$ cat config.mk
export PLATFORM = asap7
export DESIGN_NAME = surfboard_tile_seq
export DESIGN_NICKNAME = d
export VERILOG_FILES = /design/src/rtl/surfboard_tile_seq.sv
export SDC_FILE = /design/constraint.sdc
export NUM_CORES = 1
export LEC_CHECK = 0
export BUFFER_PORTS_ARGS = -buffer_cell BUFx4_ASAP7_75t_R
export CORE_ASPECT_RATIO = 0.6
export CORE_UTILIZATION = 30
export CORNER = BC
export DETAILED_ROUTE_END_ITERATION = 10
export GPL_TIMING_DRIVEN = 0
export PLACE_DENSITY_LB_ADDON = 0.1
export SYNTH_ARGS = -nofsm -noshare
export SYNTH_HDL_FRONTEND = slang
export SYNTH_SLANG_ARGS = --single-unit
$ cat constraint.sdc
# times in ps, capacitances in fF
create_clock -name clk -period 855 [get_ports clk]
set_input_delay 0 -clock clk [delete_from_list [all_inputs] [get_ports clk]]
set_output_delay 0 -clock clk [all_outputs]
set_load 10 [all_outputs]
$ cat src/rtl/surfboard_tile_seq.sv
// ============================================================================
// Module   : surfboard_tile_seq (with its 2x2 surfboard multiply core)
// Brief    : 4x4 x 4x4 matrix product by time-sharing a 2x2 core over tiles.
// Revision : 1.0 - initial release
// ============================================================================
`default_nettype none

module surfboard #(
    parameter int W      = 2,
    parameter int SIGNED = 1
) (
    input  logic [0:3][W-1:0] a,
    input  logic [0:3][W-1:0] b,
    output logic [0:3][W-1:0] p
);
    generate
        for (genvar i = 0; i < 4; i++) begin : g_elem
            localparam int R  = i / 2;
            localparam int CC = i % 2;
            logic          w_sa0, w_sa1, w_sb0, w_sb1;
            logic [2*W-1:0] w_a0, w_a1, w_b0, w_b1, w_f0, w_f1;

            // Operands are extended to 2W so the low W bits of the product
            // follow the chosen interpretation.
            assign w_sa0 = (SIGNED != 0) & a[2*R][W-1];
            assign w_sa1 = (SIGNED != 0) & a[2*R+1][W-1];
            assign w_sb0 = (SIGNED != 0) & b[CC][W-1];
            assign w_sb1 = (SIGNED != 0) & b[2+CC][W-1];
            assign w_a0  = {{W{w_sa0}}, a[2*R]};
            assign w_a1  = {{W{w_sa1}}, a[2*R+1]};
            assign w_b0  = {{W{w_sb0}}, b[CC]};
            assign w_b1  = {{W{w_sb1}}, b[2+CC]};
            assign w_f0  = w_a0 * w_b0;
            assign w_f1  = w_a1 * w_b1;
            assign p[i]  = w_f0[W-1:0] + w_f1[W-1:0];
        end
    endgenerate
endmodule

module surfboard_tile_seq #(
    parameter int W      = 2,
    parameter int SIGNED = 1
) (
    input  logic               clk,
    input  logic               rst,
    input  logic               in_valid,
    output logic               in_ready,
    input  logic [0:15][W-1:0] A,
    input  logic [0:15][W-1:0] B,
    output logic               out_valid,
    input  logic               out_ready,
    output logic [0:15][W-1:0] C,
    output logic               busy
);
    localparam logic [1:0] c_IDLE = 2'd0;
    localparam logic [1:0] c_RUN  = 2'd1;
    localparam logic [1:0] c_DONE = 2'd2;

    logic [1:0]          r_state, w_next;
    logic [2:0]          r_step;
    logic [0:15][W-1:0]  r_a, r_b, r_c;
    logic [0:3][W-1:0]   w_core_a, w_core_b, w_core_p;
    logic [0:3][3:0]     w_cidx;
    logic                w_tr, w_tc, w_k;

    assign w_tr = r_step[2];
    assign w_tc = r_step[1];
    assign w_k  = r_step[0];

    // Flat index {row[1:0], col[1:0]}: tile row/col supply the high bit of each.
    generate
        for (genvar i = 0; i < 4; i++) begin : g_tile
            localparam logic I1 = 1'(i / 2);
            localparam logic I0 = 1'(i % 2);
            assign w_core_a[i] = r_a[{w_tr, I1, w_k, I0}];
            assign w_core_b[i] = r_b[{w_k, I1, w_tc, I0}];
            assign w_cidx[i]   = {w_tr, I1, w_tc, I0};
        end
    endgenerate

    surfboard #(.W(W), .SIGNED(SIGNED)) u_core (
        .a (w_core_a),
        .b (w_core_b),
        .p (w_core_p)
    );

    always_ff @(posedge clk) begin
        if (rst) r_state <= c_IDLE;
        else     r_state <= w_next;
    end

    always_comb begin
        w_next = r_state;
        case (r_state)
            c_IDLE:  if (in_valid)      w_next = c_RUN;
            c_RUN:   if (r_step == 3'd7) w_next = c_DONE;
            c_DONE:  if (out_ready)     w_next = c_IDLE;
            default: w_next = c_IDLE;
        endcase
    end

    always_comb begin
        in_ready  = (r_state == c_IDLE);
        out_valid = (r_state == c_DONE);
        busy      = (r_state == c_RUN);
    end

    always_ff @(posedge clk) begin
        if (rst) begin
            r_a    <= '0;
            r_b    <= '0;
            r_c    <= '0;
            r_step <= 3'd0;
        end else if (r_state == c_IDLE && in_valid) begin
            r_a    <= A;
            r_b    <= B;
            r_c    <= '0;
            r_step <= 3'd0;
        end else if (r_state == c_RUN) begin
            for (int i = 0; i < 4; i++) begin
                r_c[w_cidx[i]] <= r_c[w_cidx[i]] + w_core_p[i];
            end
            r_step <= r_step + 3'd1;
        end
    end

    assign C = r_c;
endmodule

`default_nettype wire

### Word level (Yosys, flattened, before mapping)

Index checks and enable logic that the tools add are counted.

* register bits: 101
* input bits: 68
* output and inout port bits: 35
* word-level logic and storage cells: 161

* $add $sub $neg: 9
* $mul: 8
* $lt $le $gt $ge: 16
* equality and inequality tests: 6
* multiplexer cells: 52
* bitwise gates (word level): 12
* reductions and logical operators: 8

Operators with widths (count)
* bitwise mux 32 bit: 4
* binary-select mux 2 bit (select 4 bit): 12
* two-way mux 2 bit: 31
* >= comparator 5 bit (second input constant): 12
* NOT 4 -> 5 bit: 12
* demux 2 bit (select 4 bit): 4
* < comparator 5 x 1 -> 1 bit (second input constant): 4
* adder 2 bit: 8
* multiplier 2 x 2 -> 2 bit: 8
* case mux 2 bit (3 select lines): 1
* logical AND 1 bit: 5
* inequality test 2 x 1 -> 1 bit (second input constant): 2
* adder 3 x 1 -> 3 bit (second input constant): 1
* == test 3 bit (second input constant): 1
* AND reduction 3 bit: 1
* == test 2 x 1 -> 1 bit (second input constant): 1
* == test 2 bit (second input constant): 1
* zero test 2 bit: 1
* inequality test 2 bit (second input constant): 1
* OR reduction 2 bit: 1

### Depth between registers and ports, before layout

Gate-level depths: netlist (run 1).

* depth after elaboration: 11
* mapped depth: 14
* depth with buffers taken out: 11

### Modules after synthesis

Synthesis (run 1) repeated with hierarchy kept, for this count alone.

* cells, all modules: 662
* area total of the unflattened synthesis: 83.237 um^2

By module, submodules not included
* surfboard_tile_seq: instances 1, cells each 608, area an instance 76.370 um^2, sequential area each 29.452 um^2
* surfboard: instances 1, cells each 54, area an instance 6.867 um^2, sequential area each 0.000 um^2

### Worst setup path before layout (run 1)

No wires, ideal clock.

* path kind: reg2reg
* start: reg r_step[0]
* end: reg r_c, in the netlist C[9]
* setup time: 15.2 ps
* arrival: 282.2 ps
* required time: 839.8 ps
* setup slack: 557.6 ps
* cell stages (with the launch flop): 13
* path buffers: 1
* period minus slack after synthesis: 297.4 ps
* path through: DFFHQNx1 > INVx2 > BUFx3 > OA211x2 > AO21x2 > NAND2x1 > INVx1 > FAx1 > XNOR2x1 > XNOR2x1 > XNOR2x1 > XNOR2x1 > OA211x2

* cells in the longest elaborated chain, start to end: 11
* elaborated cells between the ends (all ways): 52
* classes of those cells: add/sub (8); mul (8); mux (28); bitwise (8)

RTL lines
* start, declared: line 60 `logic [2:0] r_step;`
* start signal, assigned: line 123 `r_step <= r_step + 3'd1;`
* NOT 4 -> 5 bit (on tied branches): line 75, 76
* binary-select mux 2 bit (select 4 bit) (on tied branches): line 75, 76
* two-way mux 2 bit (on tied branches) (2 in series): line 75, 76
* multiplier 2 x 2 -> 2 bit (on tied branches): line 33, 34
* adder 2 bit: line 35 `assign p[i] = w_f0[W-1:0] + w_f1[W-1:0];`
* adder 2 bit: line 121 `r_c[w_cidx[i]] <= r_c[w_cidx[i]] + w_core_p[i];`
* bitwise mux 32 bit (3 in series): line 121
* bitwise mux 32 bit *: line 121
* end signal, assigned by index: line 121
* end, declared: line 61 `logic [0:15][W-1:0] r_a, r_b, r_c;`

Mark *: on every way between the ends. The rest lies on a longest branch, timed or not. The select of a mux whose other input is x is not followed.
A chain may end at the register's enable or synchronous reset.

### Worst setup path after layout (run 1)

Same ends and word-level chain as after synthesis.

==> results.sh, run 1 <==
export IMPL_hold_viol=0
export IMPL_synthArstFlopShare_pct=0
export IMPL_intPower_uw=345
export IMPL_p_seq_share_pct=41.3
export IMPL_syn_nets=683
export IMPL_power_per_cell_area_nw_per_um2=4330
export IMPL_synth_area_um2=81.4
export IMPL_drv_slew=0
export IMPL_finalInstanceArea_um2=111
export IMPL_ff_latch_area_um2=29.5
export IMPL_cts_tree="done"
export IMPL_globalplace_congestion=0.572
export IMPL_arrival_ps=384
export IMPL_diodes=0
export IMPL_cpMaxStageDelayCell="DFFHQNx1"
export IMPL_cts_root_buf="BUFx4"
export IMPL_worst_slew_pin_transition_ps=67.6
export IMPL_synth_simple_gate_area_share_pct=20.3
export IMPL_detail_route_antenna_nets=0
export IMPL_synth_xor_area_share_pct=6.81
export IMPL_p_sw_share_pct=28.4
export IMPL_synth_main_ff_cell="DFFHQNx1"
export IMPL_r2r_worst_path_cells=12
export IMPL_first_global_vias=6461
export IMPL_dr_wl_m4_um=180
export IMPL_fill_cells=1367
export IMPL_hold_depth=5
export IMPL_synth_top_area_share_pct=36.2
export IMPL_dieArea_um2=343
export IMPL_clk_pin_slew_worst_paths_ps=23
export IMPL_timing_critical_path_buf_inv=3
export IMPL_synthToLayoutAreaGrowth_pct=36.9
export IMPL_ctsHoldBuffers=165
export IMPL_syn_avg_cell_area_um2=0.133
export IMPL_die_w_um=23.3
export IMPL_vias_per_cell=6.74
export IMPL_overflow=0
export IMPL_synth_area_leader_cell="DFFHQNx1"
export IMPL_wl_per_cell_um=2.27
export IMPL_crit_path_frequent_cell="XNOR2x1"
export IMPL_floorplan_initialDensity_pct=30.9
export IMPL_relSlewSlack_pct=78.9
export IMPL_die_h_um=14.8
export IMPL_ys_seq_elements=101
export IMPL_rows=46
export IMPL_synth_warnings=1
export IMPL_p_comb_share_pct=29.7
export IMPL_drt_iter0_markers=133
export IMPL_irDropWorstVdd_mv=1.28
export IMPL_cts_setup_buffers=0
export IMPL_seq_area_frac_synth_pct=36.2
export IMPL_ys_types=27
export IMPL_cp_top_family="XOR/XNOR gates"
export IMPL_setup_viol=0
export IMPL_gr_usage_all_layers_pct=8.41
export IMPL_numClockSinks=101
export IMPL_synth_fa_ha_area_share_pct=1.00
export IMPL_hold_end="r_state[0]"
export IMPL_synth_commonest_cells="NAND2x1, OA211x2, DFFHQNx1"
export IMPL_cts_path_max_buffers=2
export IMPL_r2r_end="C[9]"
export IMPL_setup_tns_final_ps=0
export IMPL_drive_above_1_share_pct=61.2
export IMPL_num_vias=6863
export IMPL_r2r_start="r_step[0]"
export IMPL_synth_area_top_cells="DFFHQNx1, OA211x2, NAND2x1"
export IMPL_multi_input_area_um2=44.8
export IMPL_drc=0
export IMPL_dr_pass1_iters=4
export IMPL_clk_latency_ps=52
export IMPL_leakage_uw=0.0760
export IMPL_synth_compound_area_share_pct=27.0
export IMPL_cts_resized=0
export IMPL_pin_count=103
export IMPL_crit_chain="INVx2 -> BUFx3 -> OA211x2 -> AO21x1 -> NAND2x1 -> INVx1 -> FAx1 -> XNOR2x1 -> XNOR2x1 -> XNOR2x1 -> XNOR2x1 -> OA211x2"
export IMPL_yosysMostFrequentCell="NAND2x1"
export IMPL_crit_required_ps=899
export IMPL_min_from="rst"
export IMPL_cp_max_fo=10
export IMPL_min_period_ps=340
export IMPL_maxCapViolCount=0
export IMPL_dr_wl_m3_um=936
export IMPL_nets=994
export IMPL_core_um2=264
export IMPL_grt_max_degree=17
export IMPL_hp_class="primary input to flip-flop"
export IMPL_cts_buffers=9
export IMPL_critPathCaptureType="flip-flop"
export IMPL_fin_skew_ps=4.76
export IMPL_status="completed"
export IMPL_startpoint_type="flip-flop"
export IMPL_io_buffers=102
export IMPL_p_sw_uw=137
export IMPL_max_freq_mhz=2940
export IMPL_slowest_delay_ps=49
export IMPL_syn_inst=611
export IMPL_wl_m2_um=1130
export IMPL_wl_um=2310
export IMPL_synth_comb_area_leader="compound AO/OA/AOI/OAI gates"
export IMPL_rsz0062_at_grt="no"
export IMPL_reg2reg_slack_ps=515
export IMPL_dp_final_hpwl_um=1720
export IMPL_pwr_share_clk_pct=29.0
export IMPL_path_class="flip-flop to flip-flop"
export IMPL_grt_pass1_wl_um=3500
export IMPL_dpl_instance_area_um2=94.5
export IMPL_htree_levels=3
export IMPL_period_share_pct=39.7
==> worst reg2reg max path, delay by kind of cell, from the launching register on <==
family | cells | stage delay (ps)
buf+inv | 3 | 54
fa+ha+maj | 1 | 22
xor+xnor | 4 | 89
flops | 1 | 49
simple gates | 1 | 24
compound gates | 3 | 94
==> sequential cells by signal, summed over array words and instances (netlist names) <==
signal   flops
C           32
r_a         32
r_b         32
r_state      2
r_step       3
==> area by class of cell <==
cell class | instances | area share (%)
Buffer | 49 | 3.83
Clock buffer | 14 | 2.09
Multi-Input combinational cell | 397 | 40.2
Timing Repair Buffer | 300 | 22.3
Tap cell | 92 | 2.41
Clock inverter | 2 | 0.157
Inverter | 64 | 2.55
Sequential cell | 101 | 26.4
==> layer usage <==
metal	vias up	GRT usage (%)	part of all wire (%)
M1	2645	-	-
M2	3759	22.9	49
M3	382	14.1	40
M4	77	2.41	7.8
M5	0	1.66	2.7
M6	0	0	0
M7	-	0	0
==> cells by family after synthesis <==
| group | Yosys count |
|---|---|
| simple gates | 189 |
| compound gates | 171 |
| buf+inv | 113 |
| flops | 101 |
| fa+ha+maj | 4 |
| xor+xnor | 33 |
==> cell usage in the layout, fill, tap and decap left out, drive strengths merged, types with 14 or more instances in the layout <==
cell | synthesis | final
DFFHQN | 101 | 101
BUF | 49 | 363
NAND2 | 126 | 126
INV | 64 | 66
OA211 | 120 | 120
AO21 | 16 | 16
AO211 | 19 | 19
AND2 | 26 | 26
OR2 | 14 | 14
XNOR2 | 24 | 24
==> power groups by stage <==
stage | logic [uW] | clock network (uW) | registers (uW)
after floorplan | 93.3 | 0 | 205
after global placement | 119 | 0 | 206
after detailed placement | 119 | 0 | 206
after CTS | 139 | 141 | 199
after global routing | 149 | 147 | 200
final | 143 | 140 | 199
==> stage by stage <==
step | std cells | total power, uW | hold slack [ps] | util (%) | worst slack, ps
2_1_floorplan | 611 | 298 | -3.68 | - | 558
3_3_place_gp | 805 | 326 | 15.5 | 35.9 | 522
3_5_place_dp | 805 | 326 | 15.6 | 35.9 | 519
4_1_cts | 986 | 480 | -29.4 | 41.4 | 520
5_1_grt | 1019 | 496 | 3.20 | 42.3 | 506
6_report | 1019 | 482 | 5.47 | 42.3 | 515
==> how the worst max path moves through the flow <==
stage	startpoint	endpoint	slack, ps	cells past startpoint
2_1_floorplan	r_step[0]	C[9]	558	12
3_3_place_gp	r_step[0]	C[9]	522	12
3_5_place_dp	r_step[0]	C[13]	519	12
4_1_cts	r_step[0]	C[25]	520	12
5_1_grt	r_step[0]	C[25]	506	12
6_report	r_step[0]	C[9]	515	12
(Power assumes the default switching activity.)
==> run 2, diff against run 1 <==
clock period = 280 ps   (was 855 ps; I/O delays follow)
==> run 2 against run 1 <==
  * Sequential share of layout area is 1.2 points lower
  * The run now ends with setup timing unresolved
  * Clock power grew to 3.2 times the previous value
  * Wire length is 2.1% higher
  * Register-to-register slack worse by 540 ps
  * First-iteration DRC count is 8.3% higher
  * Sequential power grew to 3.1 times the previous value
  * Hold slack worse by 1.4 ps
  * Core utilization is 2.1 points higher
==> results.sh, run 2 (synthesis gave the netlist of run 1 again) <==
export IMPL_cts_path_max_buffers=2
export IMPL_irDropWorstVdd_mv=3.62
export IMPL_wl_per_cell_um=2.24
export IMPL_grt_pass1_wl_um=3520
export IMPL_dr_wl_m3_um=922
export IMPL_cp_max_fo=7
export IMPL_grt_max_degree=18
export IMPL_die_w_um=23.3
export IMPL_cts_buffers=9
export IMPL_maxCapViolCount=0
export IMPL_io_buffers=102
export IMPL_num_vias=6954
export IMPL_htree_levels=3
export IMPL_slowest_delay_ps=40
export IMPL_dieArea_um2=343
export IMPL_vias_per_cell=6.59
export IMPL_pin_count=103
export IMPL_leakage_uw=0.0834
export IMPL_detail_route_antenna_nets=0
export IMPL_dp_final_hpwl_um=1720
export IMPL_core_um2=264
export IMPL_whs_ps=4.02
export IMPL_r2r_start="r_step[1]"
export IMPL_synthToLayoutAreaGrowth_pct=43.5
export IMPL_timing_critical_path_buf_inv=4
export IMPL_cts_tree="done"
export IMPL_crit_required_ps=324
export IMPL_diodes=0
export IMPL_setup_viol=16
export IMPL_wl_um=2360
export IMPL_dr_pass1_iters=3
export IMPL_cp_top_family="XOR/XNOR gates"
export IMPL_layout_commonest_cell="BUFx2"
export IMPL_crit_path_frequent_cell="XNOR2x1"
export IMPL_drt_iter0_markers=144
export IMPL_violations="setup timing"
export IMPL_cpMaxStageDelayCell="DFFHQNx1"
export IMPL_hold_viol=0
export IMPL_cts_root_buf="BUFx4"
export IMPL_worst_slew_pin_transition_ps=66.4
export IMPL_min_from="rst"
export IMPL_die_h_um=14.8
export IMPL_floorplan_initialDensity_pct=30.9
export IMPL_dr_wl_m4_um=190
export IMPL_hp_class="primary input to flip-flop"
export IMPL_first_global_vias=6560
export IMPL_drive_above_1_share_pct=64.6
export IMPL_wl_m2_um=1170
export IMPL_final_cell_mix="BUFx2, OA211x2, NAND2x1"
export IMPL_startpoint_type="flip-flop"
export IMPL_fin_ws_ps=-23.4
export IMPL_min_period_ps=303
export IMPL_critPathCaptureType="flip-flop"
export IMPL_clk_latency_ps=53
export IMPL_max_freq_mhz=3300
export IMPL_drc=0
export IMPL_finalInstanceArea_um2=117
export IMPL_power_per_cell_area_nw_per_um2=13000
export IMPL_fill_cells=1356
export IMPL_highest_layer="M5"
export IMPL_place_inst=805
export IMPL_path_class="flip-flop to flip-flop"
export IMPL_overflow=0
export IMPL_crit_path_start="r_step[1]"
export IMPL_nets=1031
export IMPL_clk_pin_slew_worst_paths_ps=23
export IMPL_arrival_ps=348
export IMPL_numClockSinks=101
export IMPL_relSlewSlack_pct=79.2
export IMPL_status="finished with violations"
export IMPL_fin_cells=1056
export IMPL_gr_usage_all_layers_pct=8.51
export IMPL_rows=46
export IMPL_period_share_pct=108
export IMPL_crit_chain="BUFx6f -> BUFx12f -> BUFx12f -> OA211x2 -> AO21x2 -> NAND2x2 -> INVx2 -> FAx1 -> XOR2x2 -> XNOR2x1 -> XNOR2x1 -> XNOR2x1 -> OA211x2"
export IMPL_dpl_instance_area_um2=95.1
export IMPL_rsz0062_at_grt="yes"
export IMPL_fin_skew_ps=4.94
export IMPL_globalplace_congestion=0.572
export IMPL_drv_slew=0
[run 2: power breakdown]
group,internal (uW),leakage (uW),total [uW],switching [uW]
clock,237,0.00235,443,206
combinational,263,0.0646,466,203
sequential,583,0.0164,609,26.4
total,1080,0.0834,1520,436
[run 2: metrics by stage]
step	setup slack (ps)	TNS, ps	power (uW)	util, %
after floorplan	-13.8	-86.7	914	-
after global placement	-43.5	-475	997	36.1
after detailed placement	-46.2	-492	998	36.1
after CTS	-22.9	-215	1510	43.4
after global routing	-31.4	-354	1560	44.3
final	-23.4	-219	1520	44.3
[run 2: metal layers]
metal	vias to the layer above	GRT usage (%)
M1	2717	-
M2	3784	22.9
M3	382	13.9
M4	71	2.86
M5	0	2.12
M6	0	0
M7	-	0
[run 2: cell type report]
cell class | instances | area (um^2) | share of cell area [%]
timing repair buffer | 337 | 28.3 | 24.2
tap | 92 | 2.68 | 2.30
multi-input combinational | 397 | 45.7 | 39.1
buffer | 49 | 4.83 | 4.13
inverter | 64 | 2.92 | 2.50
sequential | 101 | 29.5 | 25.2
clock buffer | 14 | 2.38 | 2.03
clock inverter | 2 | 0.671 | 0.574
[run 2: timing repair]
item | in CTS | in global routing
setup buffers | 30 | 6
hold buffers | 171 | 27
gates resized for setup | 26 | 0
setup endpoints to repair | 16 | 16
hold endpoints to repair | 71 | 9
pin swaps | 39 | 17
cloned | 1 | 0
[run 2: final timing paths]
check / endpoint / slack [ps] / cells past startpoint
min: r_state[0] / 4 / 5
max: C[5] / -23 / 13
min reg2reg: C[16] / 57 / 2
max reg2reg: C[5] / -23 / 13
[run 2: worst reg2reg max path, delay by kind of cell, from the launching register on]
kind,cells,stage delay [ps]
xor gates and xnor gates,4,90
AOI/OAI and AO/OA,3,76
buffers and inverters,4,58
DFF,1,40
adders and majority gates,1,17
and+or+nand+nor,1,16
==> run 3, diff against run 2 <==
CORE_ASPECT_RATIO = 0.5   (was 0.6)
==> run 3 against run 2 <==
  * The flow still finishes with violations (setup timing)
  * Die area is 0.54% higher
  * Largest cell class unchanged
  * Clock skew down 0.97 ps
  * Global-route usage fell by 0.67 points
  * Highest routed layer unchanged
==> results.sh, run 3 (synthesis gave the netlist of run 1 again) <==
export IMPL_startpoint_type="flip-flop"
export IMPL_dp_final_hpwl_um=1600
export IMPL_max_freq_mhz=3390
export IMPL_cts_buffers=9
export IMPL_dr_pass1_iters=3
export IMPL_hold_viol=0
export IMPL_violations="setup timing"
export IMPL_numClockSinks=101
export IMPL_pin_count=103
export IMPL_cp_max_fo=8
export IMPL_status="finished with violations"
export IMPL_min_period_ps=295
export IMPL_first_global_vias=6266
export IMPL_worst_slew_pin_transition_ps=69.7
export IMPL_wl_um=2180
export IMPL_p_sw_share_pct=27.2
export IMPL_layout_commonest_cell="BUFx2"
export IMPL_dr_wl_m3_um=972
export IMPL_cts_root_buf="BUFx8"
export IMPL_diodes=0
export IMPL_pwr_share_clk_pct=31.1
export IMPL_globalplace_congestion=0.565
export IMPL_slowest_delay_ps=52
export IMPL_die_h_um=13.6
export IMPL_leakage_uw=0.0794
export IMPL_clk_pin_slew_worst_paths_ps=14
export IMPL_gr_usage_all_layers_pct=7.84
export IMPL_core_um2=263
export IMPL_synthToLayoutAreaGrowth_pct=37.8
export IMPL_htree_levels=3
export IMPL_drv_slew=0
export IMPL_floorplan_initialDensity_pct=30.9
export IMPL_power_per_cell_area_nw_per_um2=13500
export IMPL_relSlewSlack_pct=78.2
export IMPL_path_class="flip-flop to flip-flop"
export IMPL_crit_chain="INVx3 -> BUFx6f -> OA211x2 -> AO21x2 -> NAND2x2 -> INVx2 -> FAx1 -> XOR2x2 -> XNOR2x1 -> XNOR2x1 -> XNOR2x1 -> OA211x2"
export IMPL_setup_viol=16
export IMPL_grt_max_degree=16
export IMPL_setup_tns_final_ps=-197
export IMPL_drive_above_1_share_pct=62.4
export IMPL_nets=978
export IMPL_final_cell_mix="BUFx2, OA211x2, NAND2x1"
export IMPL_wl_per_cell_um=2.19
export IMPL_period_share_pct=105
export IMPL_die_w_um=25.3
export IMPL_p_comb_share_pct=28.4
export IMPL_overflow=0
export IMPL_irDropWorstVdd_mv=5.20
export IMPL_cpMaxStageDelayCell="DFFHQNx2"
export IMPL_drt_iter0_markers=129
export IMPL_cts_tree="done"
export IMPL_detail_route_antenna_nets=0
export IMPL_vias_per_cell=6.62
export IMPL_crit_required_ps=316
export IMPL_rsz0062_at_grt="yes"
export IMPL_drc=0
export IMPL_maxCapViolCount=0
export IMPL_critPathCaptureType="flip-flop"
export IMPL_fin_skew_ps=3.97
export IMPL_dieArea_um2=345
export IMPL_pre_cts_slack_ps=-40.8
export IMPL_fin_ws_ps=-14.9
export IMPL_cts_path_max_buffers=2
export IMPL_dr_wl_m4_um=119
export IMPL_rows=42
export IMPL_clk_latency_ps=45
export IMPL_wl_m2_um=1000
export IMPL_p_sw_uw=412
export IMPL_grt_pass1_wl_um=3270
export IMPL_crit_path_frequent_cell="XNOR2x1"
export IMPL_p_seq_share_pct=40.5
export IMPL_intPower_uw=1100
export IMPL_num_vias=6585
export IMPL_arrival_ps=331
export IMPL_hp_class="primary input to flip-flop"
export IMPL_io_buffers=102
run 3: cell count changes in the layout (fill, tap and decap cells not counted), moves of 2 or more:
cell and delta:
BUFx2 -38, BUFx4 -9, INVx3 +2, BUFx8 +9
BUFx3 -11, INVx2 -2, BUFx6f -3
run 3: stage by stage:
stage,utilization (%),cells,total power (uW),hold slack [ps],instance area [um^2]
floorplan,-,611,914,-3.68,82.0
global placement,36.0,797,995,15.7,94.9
detailed placement,36.0,797,995,15.9,94.9
CTS,41.7,964,1510,0.998,110
global route,42.6,994,1560,0.0110,112
finish,42.6,994,1510,4.03,112
run 3: final cells by class:
class	count	area, um^2
clock buffers	14	2.83
repair buffers	284	24.1
well taps	84	2.45
fillers	1390	151
multi-input cells	397	45.5
inverters	64	2.92
flip-flops and latches	101	29.5
plain buffers	49	4.74
clock inverters	1	0.0729
run 3: final timing paths:
kind	start	endpoint	slack (ps)	cells past startpoint
max	r_step[0]	C[5]	-15	12
min	A[29]	r_a[29]	4	4
max reg2reg	r_step[0]	C[5]	-15	12
min reg2reg	r_a[25]	r_a[25]	57	2
run 3: worst max-delay path: cells and delay by family (launching register included):
family | cells | cell delay, ps
fa+ha+maj | 1 | 17
buf+inv | 3 | 36
xor+xnor | 4 | 90
compound gates | 3 | 76
flops | 1 | 52
simple gates | 1 | 11
run 3: repair_timing:
| action | 4_1_cts | 5_1_grt |
|---|---|---|
| pin swaps | 24 | 13 |
| setup endpoints to repair | 16 | 16 |
| setup buffers | 20 | 4 |
| cloned | 0 | 0 |
| gates resized for setup | 18 | 1 |
| hold buffers | 132 | 26 |
| hold endpoints to repair | 65 | 26 |
run 3: routing by layer:
metal	part of all wire (%)	GRT usage, %	vias up
M7	0	0	-
M6	0	0	0
M5	3.6	2.31	0
M4	5.5	2.59	84
M3	45	14.5	289
M2	46	18.9	3599
M1	-	-	2613
run 3: power groups by stage:
stage	Clock [uW]	Sequential [uW]	Combinational, uW
after floorplan	0	626	288
after global placement	0	630	365
after detailed placement	0	630	365
after CTS	478	613	422
after global routing	496	614	450
final	471	612	430
